--- src/rtl/soundbar_level_ctrl.sv ---
// Peak-window level meter for the OLED soundbar: peak detection per sample window,
// instant-attack / slow-decay smoothing, and a thermometer code committed only at frame start.
module soundbar_level_ctrl #(
  parameter int WINDOW        = 4000,
  parameter int DECAY_WINDOWS = 4,
  parameter int BASE          = 2048
) (
  input  logic        clock,
  input  logic        reset,
  input  logic [11:0] mic_in,
  input  logic        sample_valid,
  input  logic        freeze,
  input  logic [12:0] index,
  output logic [15:0] tester,
  output logic [4:0]  level,
  output logic        window_done
);

  localparam int CW = (WINDOW > 2) ? $clog2(WINDOW) : 1;
  localparam int DW = (DECAY_WINDOWS > 2) ? $clog2(DECAY_WINDOWS) : 1;
  localparam logic [CW-1:0] CNT_LAST = CW'(WINDOW - 1);
  localparam logic [DW-1:0] DEC_LAST = DW'(DECAY_WINDOWS - 1);
  localparam logic [12:0]   BASE_W   = 13'(BASE);

  logic [11:0]   peak_q, peak_d;
  logic [11:0]   peak_final_q, peak_final_d;
  logic [CW-1:0] cnt_q, cnt_d;
  logic [DW-1:0] decay_q, decay_d;
  logic [4:0]    level_q, level_d;
  logic [15:0]   tester_q, tester_d;
  logic          close_q, close_d;
  logic          pending_q, pending_d;

  logic          accept;
  logic [11:0]   sample_max;
  logic [12:0]   excess;
  logic [12:0]   rounded;
  logic [4:0]    target;
  logic [16:0]   therm;

  // sample_valid is a one-cycle strobe with no back-pressure: a sample is consumed
  // on every edge where sample_valid=1 and freeze=0, otherwise it is dropped.
  always_comb begin
    peak_d       = peak_q;
    peak_final_d = peak_final_q;
    cnt_d        = cnt_q;
    decay_d      = decay_q;
    level_d      = level_q;
    tester_d     = tester_q;
    pending_d    = pending_q;
    close_d      = freeze ? close_q : 1'b0;

    accept     = sample_valid & ~freeze;
    sample_max = ((cnt_q == '0) || (mic_in > peak_q)) ? mic_in : peak_q;

    excess  = ({1'b0, peak_final_q} > BASE_W) ? ({1'b0, peak_final_q} - BASE_W) : 13'd0;
    rounded = (excess + 13'd127) >> 7;
    target  = (rounded > 13'd16) ? 5'd16 : rounded[4:0];
    therm   = (17'd1 << level_q) - 17'd1;

    if (accept) begin
      peak_d = sample_max;
      if (cnt_q == CNT_LAST) begin
        cnt_d        = '0;
        peak_final_d = sample_max;
        close_d      = 1'b1;
      end else begin
        cnt_d = cnt_q + 1'b1;
      end
    end

    if (!freeze) begin
      // Frame commit reads the pre-update level, so a collision shows the old bar.
      if (pending_q && (index == '0)) begin
        tester_d  = therm[15:0];
        pending_d = 1'b0;
      end
      if (close_q) begin
        pending_d = 1'b1;
        if (target >= level_q) begin
          level_d = target;
          decay_d = '0;
        end else if (decay_q < DEC_LAST) begin
          decay_d = decay_q + 1'b1;
        end else begin
          level_d = level_q - 5'd1;
          decay_d = '0;
        end
      end
    end
  end

  always_ff @(posedge clock) begin
    if (reset) begin
      peak_q       <= '0;
      peak_final_q <= '0;
      cnt_q        <= '0;
      decay_q      <= '0;
      level_q      <= '0;
      tester_q     <= '0;
      close_q      <= 1'b0;
      pending_q    <= 1'b0;
    end else begin
      peak_q       <= peak_d;
      peak_final_q <= peak_final_d;
      cnt_q        <= cnt_d;
      decay_q      <= decay_d;
      level_q      <= level_d;
      tester_q     <= tester_d;
      close_q      <= close_d;
      pending_q    <= pending_d;
    end
  end

  assign tester      = tester_q;
  assign level       = level_q;
  assign window_done = close_q & ~freeze;

endmodule

--- config.mk ---
export PLATFORM = ihp-sg13g2
export DESIGN_NAME = soundbar_level_ctrl
export DESIGN_NICKNAME = d
export VERILOG_FILES = /design/src/rtl/soundbar_level_ctrl.sv
export SDC_FILE = /design/constraint.sdc
export NUM_CORES = 1
export LEC_CHECK = 0
export BUFFER_PORTS_ARGS = -buffer_cell sg13g2_buf_2
export CORE_ASPECT_RATIO = 0.9
export CORE_UTILIZATION = 39
export CTS_CLUSTER_DIAMETER = 60
export DETAILED_ROUTE_END_ITERATION = 8
export PLACE_DENSITY = 0.55
export SETUP_SLACK_MARGIN = 0.5
export SLEW_MARGIN = 30
export SYNTH_ARGS = -nofsm -noshare
export SYNTH_HDL_FRONTEND = slang
export SYNTH_SLANG_ARGS = --single-unit
--- constraint.sdc ---
create_clock -name clock -period 2.9 [get_ports clock]
set_input_delay 0 -clock clock [delete_from_list [all_inputs] [get_ports clock]]
set_output_delay 0 -clock clock [all_outputs]
set_load 0.02 [all_outputs]
==> out/results.txt, run 1 <==
Die H = 158 µm
Distinct cells, synth = 35
Fin crit share = 59.5%
Core ar. = 16500 µm²
Clk sinks = 61
Initial antenna violation count = 0
Tap Count = 0
Synth Warn # = 1
VDD IR-drop max = 0.00643 V
Drt total wl = 12400 µm
Final hold violations = 0
#FFs+latches synth = 61
Seq/Total Area, Yosys = 45.2%
Slew Viols, Final = 0
Drt drc = 0
Critical path class = reg2reg
Failing checks = max-fanout violations
Critical Path Sink Type = register
H-tree lvl count = 4
Drt initial violations = 118
Routed WL per cell = 21.7 µm
Post-DP HPWL = 9640 µm
PortBufs = 50
Crit path from = peak_q[11]$_SDFFE_PP0P_
FF-to-FF Start = peak_q[11]$_SDFFE_PP0P_
Compound-Gate Fraction of Synth Area = 13.2%
Die area = 27300 µm²
Net switching power = 311 µW
Final Setup Violations = 0
Critical Path Fanout Max = 8
Final #Nets = 602
Post-synthesis mux area share = 2.75%
Gate Count Post-Synth = 440
Sw Share = 16.1%
Leak = 562 nW
Vias = 3132
Class of the worst hold path = in2reg
Post-CTS Setup Inserts = 0
Pins over their fanout limit = 1
Min Tclk post-route = 1.73 ns
Metal3 Use GR = 11.5%
Grt total ovfl = 0
Top_reg_cell synth = dfrbpq_1
Hold path start = index[12]
Total of max-cap violations = 0
Clock Tree Root = buf_4
Via density = 5.46
Highest-count cells in the layout ignoring fill and taps = 61 x dfrbpq_1, 61 x tiehi, 56 x nor2_1
First-pass GRT wire length = 20100 µm
Clock skew = 0.00316 ns
Clock transition at the registers of the reported paths = 0.03 ns
Mapped Avg Cell Area = 15.0 µm²
Worst Setup Start Kind = register
Ports = 51
GR Layer Usage Metal4 = 0%
Reg2reg setup slack = 1.17 ns
Critical Path RT = 3.11 ns
Simple-Gate Fraction of Synth Area = 27.5%
Fraction of layout cells with a size suffix above 1 = 13.9%
TritonCTS clock tree = done
Max Fclk = 0.579 GHz
Post-Layout Cell Count = 574
Status = complete, but fails checks
Crit path capture = peak_q[5]$_SDFFE_PP0P_
Xor and xnor fraction of the mapped netlist area = 4.61%
Largest family of logic cells by synthesized area = simple AND/OR/NAND/NOR gates
Post_cts resized = 0
Clock latency on the worst-skew pair = 0.33 ns
Die X = 172 µm
Sequential Power Share = 59.9%
Clk pwr share = 34.5%
Largest net degree at the start of global routing = 17
Cell Rows = 32
Routability Congestion = 0.556
Number of diodes = 0
Initial core utilization = 39.9%
Setup Total Neg Slack = 0 ns
Synthesized cell area = 6610 µm²
Worst R2R Path Depth = 9
Metal2 Track Usage GR = 14.2%
Overall global routing resource usage = 6.39%
Busiest layer in global routing = Metal2
Num CTS Buffers = 17
Combinational Power Share = 5.6%
RSZ-0062 raised after global routing = no
# placed instances = 539
Filler cells = 1029
Worst-margin pin slew = 0.355 ns
Syn-to-layout area delta = 21.1%
Placed cell areas = 7350 µm²
Cell Pwr Density = 241 nW/µm²
Relative slew slack = 85.8%
Vias in the first global route = 3364
Design Area, Final = 8000 µm²
Pint = 1.62 mW
Router iterations before antenna repair = 4
Clock Path Buffers = 2
Critical R2R Capture = peak_q[5]$_SDFFE_PP0P_
Final antenna-violating net count = 0
Critical path arrival = 1.93 ns
==> area by class of cell <==
cell class	count	area [µm²]	share of cell area (%)
timing repair buffer	89	873	10.9
clock inverter	3	16.3	0.204
inverter	21	114	1.43
sequential	61	2990	37.4
tie	61	443	5.53
multi-input combinational	322	3170	39.7
clock buffer	17	392	4.90
==> layer usage <==
layer   routed length (µm)  vias up
Metal4                 227        0
Metal3                5920       29
Metal5                   0        -
Metal2                6290     1363
Metal1                   -     1740
==> worst min-delay path by stage <==
stage	endpoint	slack, ns	depth (start not counted)
after global placement	peak_q[9]$_SDFFE_PP0P_	0.20	3
after detailed placement	decay_q[1]$_SDFFE_PP0P_	0.20	2
after floorplan	peak_q[0]$_SDFFE_PP0P_	0.11	2
final	tester[2]$_SDFFE_PP0P_	0.08	5
after CTS	tester[2]$_SDFFE_PP0P_	0.06	5
after global routing	tester[0]$_SDFFE_PP0P_	0.08	5
==> registers in the layout (all words and copies together) (netlist names) <==
signal / flops
close_q: 1
decay_q: 2
level: 5
tester: 16
peak_final_q: 12
pending_q: 1
peak_q: 12
cnt_q: 12
==> cells in the mapped netlist (3+ instances only) <==
library cell | number | area share, %
dfrbpq_1 | 61 | 45
nor2_1 | 56 | 6.2
a21oi_1 | 41 | 5.6
nand2_1 | 40 | 4.4
o21ai_1 | 37 | 5.1
buf_1 | 22 | 2.4
inv_1 | 21 | 1.7
nand2b_1 | 18 | 2.5
nand3_1 | 16 | 2.2
nor2b_1 | 13 | 1.8
nor4_1 | 11 | 1.8
xor2_1 | 11 | 2.4
mux2_1 | 10 | 2.7
nor3_1 | 10 | 1.4
xnor2_1 | 10 | 2.2
buf_2 | 8 | 1.1
a221oi_1 | 6 | 1.3
nand4_1 | 6 | 0.99
nor4_2 | 6 | 2.0
or2_1 | 6 | 0.82
and2_1 | 4 | 0.55
buf_4 | 3 | 0.66
nand3b_1 | 3 | 0.58
or3_1 | 3 | 0.58
==> logic make-up after synthesis <==
group,Yosys count
compound gates,90
flops,61
mux,10
xor+xnor,21
other cells,1
buf+inv,56
simple gates,201
==> power by group through the flow <==
| stage | logic [mW] | clock network, mW | registers, mW |
|---|---|---|---|
| 2_1_floorplan | 0.0644 | 0 | 1.17 |
| 3_3_place_gp | 0.0943 | 0 | 1.17 |
| 3_5_place_dp | 0.0950 | 0 | 1.17 |
| 4_1_cts | 0.108 | 0.683 | 1.16 |
| 5_1_grt | 0.121 | 0.721 | 1.16 |
| 6_report | 0.108 | 0.667 | 1.16 |
==> metrics by stage <==
step	worst slack (ns)	util [%]	power, mW	hold WS, ns
3_3_place_gp	1.23	44.4	1.26	0.196
6_report	1.17	48.3	1.93	0.0766
5_1_grt	0.997	48.3	2.00	0.0789
3_5_place_dp	1.20	44.4	1.26	0.204
4_1_cts	1.18	48.3	1.95	0.0587
2_1_floorplan	1.45	-	1.23	0.106
==> critical path: stages (launching register included) <==
cell	delay (ns)
dfrbpq_1	0.20
nor2b_1	0.09
nor4_1	0.24
o21ai_1	0.10
o21ai_1	0.11
o21ai_1	0.21
a21oi_2	0.20
buf_1	0.21
mux2_1	0.20
nor2_1	0.05
==> repair_timing <==
item	CTS	global route
hold buffers	15	0
endpoints found under the hold margin	25	0
setup endpoints to repair	0	0
No activity file was read; power rests on OpenSTA's default activity.
==> inputs of run 2 (changes only) <==
- PLACE_DENSITY: 0.55 -> 0.57
- clock period: 2.9 -> 1.5 ns (I/O delays scaled with it)
==> run 2 against run 1 <==
Against the previous run: clock power is 110% higher; fmax grew 13%; clock skew is 0.0032 ns higher; flip-flop and latch count did not move; the flow finishes with violations (negative hold slack, max-fanout violations, negative setup slack).
==> out/results.txt, run 2 (synthesized netlist as in run 1, its figures left out) <==
Critical Path Sink Type = register
Worst R2R Path Depth = 10 (+1)
PortBufs = 50 (unchanged)
Die area = 27300 µm² (unchanged)
Max reg flops = 16 (unchanged)
Leading cell type in the layout, fill and taps excluded = buf_1
Pins over their fanout limit = 1 (unchanged)
Core ar. = 16500 µm² (unchanged)
Clk sinks = 61 (unchanged)
Routed WL per cell = 21.1 µm (-2.6%)
Post-Layout Cell Count = 654 (+14%)
Final hold violations = 1 (+1)
Vias in the first global route = 3623 (+7.7%)
H-tree lvl count = 4 (unchanged)
First-pass GRT wire length = 22400 µm (+11%)
Overall global routing resource usage = 7.09% (+0.70 points)
Hold EP = peak_final_q[7]$_SDFFE_PP0P_
Post-DP HPWL = 9880 µm (+2.5%)
Clock Path Buffers = 2 (unchanged)
Highest-count cells in the layout ignoring fill and taps = 69 x buf_1, 61 x tiehi, 59 x buf_2
VDD IR-drop max = 0.00594 V (-7.5%)
Hold Worst Slack = -0.00349 ns (-0.0801 ns)
Critical R2R Capture = peak_final_q[9]$_SDFFE_PP0P_
Via density = 5.27 (-3.4%)
Hold path start = mic_in[7]
Vias = 3446 (+10%)
Hold path depth = 4 (-1)
TritonCTS clock tree = done
Reg2reg setup slack = -0.02 ns (-1.20 ns)
Fraction of layout cells with a size suffix above 1 = 29.1% (+15 points)
Die H = 158 µm (unchanged)
Die X = 172 µm (unchanged)
Grt total ovfl = 0 (unchanged)
Slew Viols, Final = 0 (unchanged)
Pre-CTS WS = -0.00158 ns (-1.20 ns)
Tap Count = 0 (unchanged)
Worst-margin pin slew = 0.220 ns (-0.136 ns)
Critical path class = reg2reg
Status = complete, but fails checks
Clock Tree Root = buf_4
Final worst slack = -0.0225 ns (-1.20 ns)
Critical path arrival = 1.75 ns (-0.18 ns)
Cell Rows = 32 (unchanged)
Fin crit share = 101% (+42 points)
Ports = 51 (unchanged)
Drt total wl = 13800 µm (+11%)
FF-to-FF Start = peak_q[6]$_SDFFE_PP0P_
Largest net degree at the start of global routing = 17 (unchanged)
Critical Path RT = 1.72 ns (-1.39 ns)
Final #Nets = 671 (+11%)
# placed instances = 569 (+5.6%)
Routability Congestion = 0.469 (-16%)
Router iterations before antenna repair = 4 (unchanged)
Num CTS Buffers = 17 (unchanged)
Critical Path Fanout Max = 4 (-4)
Min Tclk post-route = 1.52 ns (-0.204 ns)
Total of max-cap violations = 0 (unchanged)
Cell Pwr Density = 420 nW/µm² (+74%)
Failing checks = negative hold slack, max-fanout violations, negative setup slack
Drt initial violations = 131 (+11%)
Core Util, Final = 56.6% (+8.2 points)
Initial antenna violation count = 0 (unchanged)
Leak = 512 nW (-8.8%)
Relative slew slack = 91.2% (+5.4 points)
Setup Total Neg Slack = -0.0443 ns (-0.0443 ns)
Final antenna-violating net count = 0 (unchanged)
Class of the worst hold path = in2reg
RSZ-0062 raised after global routing = yes
Max Fclk = 0.657 GHz (+13%)
Worst Setup Start Kind = register
Tot Pwr = 3.93 mW (+100%)
Final Setup Violations = 4 (+4)
Clock latency on the worst-skew pair = 0.34 ns (about the same)
Number of diodes = 0 (unchanged)
Drt drc = 0 (unchanged)
Syn-to-layout area delta = 41.7%
Clock skew = 0.00636 ns (+0.00320 ns)
Initial core utilization = 39.9% (unchanged)
Clock transition at the registers of the reported paths = 0.04 ns (about the same)
## run 2: worst max path at each step
stage | from | endpoint | slack [ns] | depth (start not counted)
floorplan | peak_final_q[6]$_SDFFE_PP0P_ | level[0]$_SDFFE_PP0P_ | 0.09 | 10
global placement | peak_q[3]$_SDFFE_PP0P_ | peak_final_q[8]$_SDFFE_PP0P_ | -0.0007 | 10
detailed placement | peak_q[3]$_SDFFE_PP0P_ | peak_final_q[8]$_SDFFE_PP0P_ | -0.002 | 10
CTS | peak_final_q[5]$_SDFFE_PP0P_ | level[1]$_SDFFE_PP0P_ | 0.01 | 8
global route | peak_q[6]$_SDFFE_PP0P_ | peak_q[8]$_SDFFE_PP0P_ | -0.12 | 10
finish | peak_q[6]$_SDFFE_PP0P_ | peak_final_q[9]$_SDFFE_PP0P_ | -0.02 | 10
## run 2: layout make-up
| cell class | instances | area [µm²] |
|---|---|---|
| fill | 907 | 7190 |
| timing repair buffer | 158 | 1820 |
| clock inverter | 3 | 16.3 |
| clock buffer | 28 | 472 |
| inverter | 21 | 134 |
| sequential | 61 | 3020 |
| multi-input combinational | 322 | 3450 |
| tie | 61 | 443 |
## run 2: what timing repair did
action                     4_1_cts  5_1_grt
hold buffers                    16        0
setup buffers                   34        4
setup endpoints to repair       56       57
hold endpoints to repair        28        0
pin swaps                       23       22
gates resized for setup         60       51
## run 2: power breakdown
part | switching (mW) | total (mW) | internal [mW]
clock | 0.520 | 1.41 | 0.891
combinational | 0.133 | 0.279 | 0.146
sequential | 0.0115 | 2.24 | 2.23
## run 2: metrics by stage
step	hold WS (ns)	cell area, µm²
3_3_place_gp	0.181	7680
2_1_floorplan	0.106	7200
4_1_cts	0.00338	8970
3_5_place_dp	0.186	7680
5_1_grt	0.00383	9360
6_report	-0.00349	9360
## run 2: critical path: stages, from the launching register on
cell      delay [ns]
dfrbpq_2        0.19
xor2_1          0.11
nor4_2          0.21
nand4_1         0.17
a21o_1          0.14
o21ai_1         0.09
buf_4           0.19
buf_8           0.08
mux2_1          0.16
nor2_2          0.05
nor2_1          0.03
## run 2: metal layers
metal	track usage, %	wire (µm)	vias up	share of wire [%]
Metal1	-	-	1893	-
Metal5	0	0	-	0
Metal2	17.5	7750	1514	56
Metal3	11.3	5850	39	42
Metal4	0.0800	201	0	1.5
==> inputs of run 3 (changes only) <==
- ABC_AREA: unset -> 1
- PLACE_DENSITY: 0.57 -> 0.58
==> run 3 against run 2 <==
Against the previous run: the flow finishes with violations (max-fanout violations, negative setup slack); final cell count rose by 1.2%; critical path type unchanged; sequential share of layout area increased by 2.2 points; highest routed layer is now Metal5; power shrank 2.0%; worst setup slack better by 0.0075 ns; worst hold slack gained 0.020 ns; largest power group unchanged; non-clock buffer count down 1.
==> out/results.txt, run 3 <==
Num CTS Buffers = 17 (unchanged)
H-tree lvl count = 4 (unchanged)
Clock Path Buffers = 2 (unchanged)
Synth Warn # = 1 (unchanged)
Critical-path top delay cell = dfrbpq_2
Core Util, Final = 59.3% (+2.7 points)
Clock skew = 0.0131 ns (+0.00673 ns)
VDD IR-drop max = 0.00682 V (+15%)
# placed instances = 551 (-3.2%)
Count leader, synth = nand2_1
Worst R2R Path Depth = 14 (+4)
Setup Total Neg Slack = -0.0150 ns (+0.0293 ns)
Area leader, netlist = dfrbpq_1
Post-Layout Cell Count = 662 (+1.2%)
Routed WL per cell = 19.5 µm (-7.5%)
Post-DP HPWL = 8670 µm (-12%)
Status = complete, but fails checks
Critical path class = reg2reg
Sw Share = 16.7% (-0.23 points)
Vias in the first global route = 3490 (-3.7%)
Pins over their fanout limit = 1 (unchanged)
Leak = 424 nW (-17%)
Clk pwr share = 36.0% (about the same)
Leading cell type in the layout, fill and taps excluded = buf_1
Max Fclk = 0.660 GHz (+0.49%)
Worst-margin pin slew = 0.206 ns (-0.0133 ns)
Min Tclk post-route = 1.51 ns (-0.00746 ns)
Sequential Power Share = 58.3% (+1.3 points)
Pint = 3.21 mW (-1.7%)
Drt total wl = 12900 µm (-6.4%)
Top_reg_cell synth = dfrbpq_1
#FFs+latches synth = 61 (unchanged)
Hold path start = mic_in[10]
RSZ-0062 raised after global routing = yes
CP peak stage delay = 0.19 ns (-0.02 ns)
Hold path depth = 5 (+1)
Final antenna-violating net count = 0 (unchanged)
Routability Congestion = 0.551 (+17%)
Drt drc = 0 (unchanged)
Ports = 51 (unchanged)
First-pass GRT wire length = 20300 µm (-9.3%)
Die area = 25500 µm² (-6.7%)
Final Setup Violations = 1 (-3)
Die H = 153 µm (-3.4%)
Router iterations before antenna repair = 4 (unchanged)
Reg2reg setup slack = -0.01 ns (about the same)
Relative slew slack = 91.8% (+0.53 points)
Final worst slack = -0.0150 ns (+0.00746 ns)
Final #Nets = 680 (+1.3%)
Cell Rows = 30 (-6.3%)
Core ar. = 14800 µm² (-11%)
Tap Count = 0 (unchanged)
Hold EP = peak_final_q[10]$_SDFFE_PP0P_
Total of max-cap violations = 0 (unchanged)
Clock latency on the worst-skew pair = 0.33 ns (about the same)
Fin crit share = 101% (-0.50 points)
CP cell instances = inv_2 > nor2_2 > nor3_2 > nand2b_1 > nor2_2 > nand2_2 > nor3_2 > nand4_1 > nand2_1 > nand2_2 > buf_1 > buf_1 > o21ai_1 > a21oi_1
Post-synth top area share = 49.4% (+4.2 points)
Synthesized cell area = 6050 µm² (-8.5%)
FF-to-FF Start = peak_q[11]$_SDFFE_PP0P_
Largest net degree at the start of global routing = 17 (unchanged)
Synth top cells by count = 65 x nand2_1, 61 x dfrbpq_1, 60 x o21ai_1
Grt total ovfl = 0 (unchanged)
Seq/Total Area, Yosys = 49.4% (+4.2 points)
Filler cells = 843 (-7.1%)
Final hold violations = 0 (-1)
Clock Tree Root = buf_4
Synth top area cells = dfrbpq_1 49%, o21ai_1 9.0%, nand2_1 7.8%
Initial antenna violation count = 0 (unchanged)
Critical Path RT = 1.70 ns (-0.02 ns)
Overall global routing resource usage = 6.81% (-0.29 points)
TritonCTS clock tree = done
Critical Path Sink Type = register
Die X = 166 µm (-3.4%)
Via density = 5.22 (-1.0%)
Mapped Avg Cell Area = 14.1 µm² (-6.3%)
Critical Path Fanout Max = 6 (+2)
Drt initial violations = 173 (+32%)
Cell Pwr Density = 439 nW/µm² (+4.6%)
Combinational Power Share = 5.7% (-1.4 points)
Syn-to-layout area delta = 45.1%
Fraction of layout cells with a size suffix above 1 = 30.4% (+1.3 points)
Vias = 3453 (+0.20%)
Max reg flops = 16 (unchanged)
Failing checks = max-fanout violations, negative setup slack
Clock transition at the registers of the reported paths = 0.03 ns (about the same)
Initial core utilization = 40.8% (+0.92 points)
Slew Viols, Final = 0 (unchanged)
Critical path arrival = 1.71 ns (-0.04 ns)
Critical R2R Capture = peak_q[9]$_SDFFE_PP0P_
Clk sinks = 61 (unchanged)
PortBufs = 50 (unchanged)
Gate Count Post-Synth = 430 (-2.3%)
Highest-count cells in the layout ignoring fill and taps = 83 x buf_1, 62 x buf_2, 61 x tiehi
Number of diodes = 0 (unchanged)
Worst Setup Start Kind = register
Distinct cells, synth = 29 (-17%)
Net switching power = 642 µW (-3.3%)
Class of the worst hold path = in2reg
[run 3: changes by cell type after synthesis, moves of 10 or more]
cell / previous run / this run
nand2_1: 40 / 65
mux2_1: 10 / 0
inv_1: 21 / 44
xnor2_1: 10 / 0
xor2_1: 11 / 1
o21ai_1: 37 / 60
[run 3: worst max-delay path by stage]
stage	startpoint	endpoint	slack [ns]	cells after the start
finish	peak_q[11]$_SDFFE_PP0P_	peak_q[9]$_SDFFE_PP0P_	-0.01	14
global route	peak_q[11]$_SDFFE_PP0P_	peak_q[9]$_SDFFE_PP0P_	-0.12	14
CTS	peak_q[11]$_SDFFE_PP0P_	peak_q[10]$_SDFFE_PP0P_	0.03	13
detailed placement	peak_q[10]$_SDFFE_PP0P_	peak_final_q[4]$_SDFFE_PP0P_	-0.001	12
global placement	peak_final_q[1]$_SDFFE_PP0P_	level[2]$_SDFFE_PP0P_	0.05	14
floorplan	peak_final_q[0]$_SDFFE_PP0P_	level[2]$_SDFFE_PP0P_	0.24	15
[run 3: repair_timing]
| action | 4_1_cts | 5_1_grt |
|---|---|---|
| hold buffers | 12 | 0 |
| setup buffers | 48 | 21 |
| endpoints found under the hold margin | 26 | 0 |
| resized for setup | 44 | 64 |
| setup endpoints to repair | 49 | 58 |
| pin swaps | 26 | 32 |
[run 3: critical path: cells and delay by family, from the launching register on]
kind	cells	cell delay [ns]
and+or+nand+nor	9	0.77
AOI/OAI and AO/OA	2	0.24
buffers and inverters	3	0.20
DFF	1	0.19
[run 3: per-layer routing]
layer   vias up  global-route usage, %  wire, µm
Metal1     1870                      -         -
Metal2     1505                   16.7      6970
Metal3       74                   11.1      5500
Metal4        4                 0.0897       435
Metal5        -                      0        23
[run 3: final cells by class]
| cell class | instances | area, µm² | share of cell area (%) |
|---|---|---|---|
| sequential | 61 | 3020 | 34.4 |
| clock inverter | 3 | 16.3 | 0.186 |
| tie | 61 | 443 | 5.05 |
| timing repair buffer | 157 | 1580 | 18.0 |
| inverter | 47 | 301 | 3.43 |
| clock buffer | 27 | 464 | 5.29 |
| multi-input combinational | 306 | 2950 | 33.6 |
[run 3: power groups by stage]
stage,logic (mW),clock network (mW),registers (mW)
after detailed placement,0.176,0,2.27
after floorplan,0.118,0,2.26
final,0.220,1.39,2.25
after CTS,0.205,1.42,2.24
after global placement,0.174,0,2.27
after global routing,0.248,1.50,2.25
[run 3: through the flow]
stage	hold WS (ns)	cell area, µm²	total power, mW	setup WS [ns]
after floorplan	0.114	6560	2.38	0.238
after global placement	0.186	7070	2.44	0.0541
after detailed placement	0.186	7070	2.44	-0.00123
after CTS	0.00404	8270	3.87	0.0337
after global routing	0.0267	8770	3.99	-0.117
final	0.0165	8770	3.85	-0.0150
[run 3: kinds of logic after synthesis]
kind of cell / share of synthesized area (%)
other: 0.120
buffers and inverters: 6.36
XOR/XNOR: 0.240
AO/OA/AOI/OAI: 17.3
AND/OR/NAND/NOR: 26.6
flip-flops: 49.4
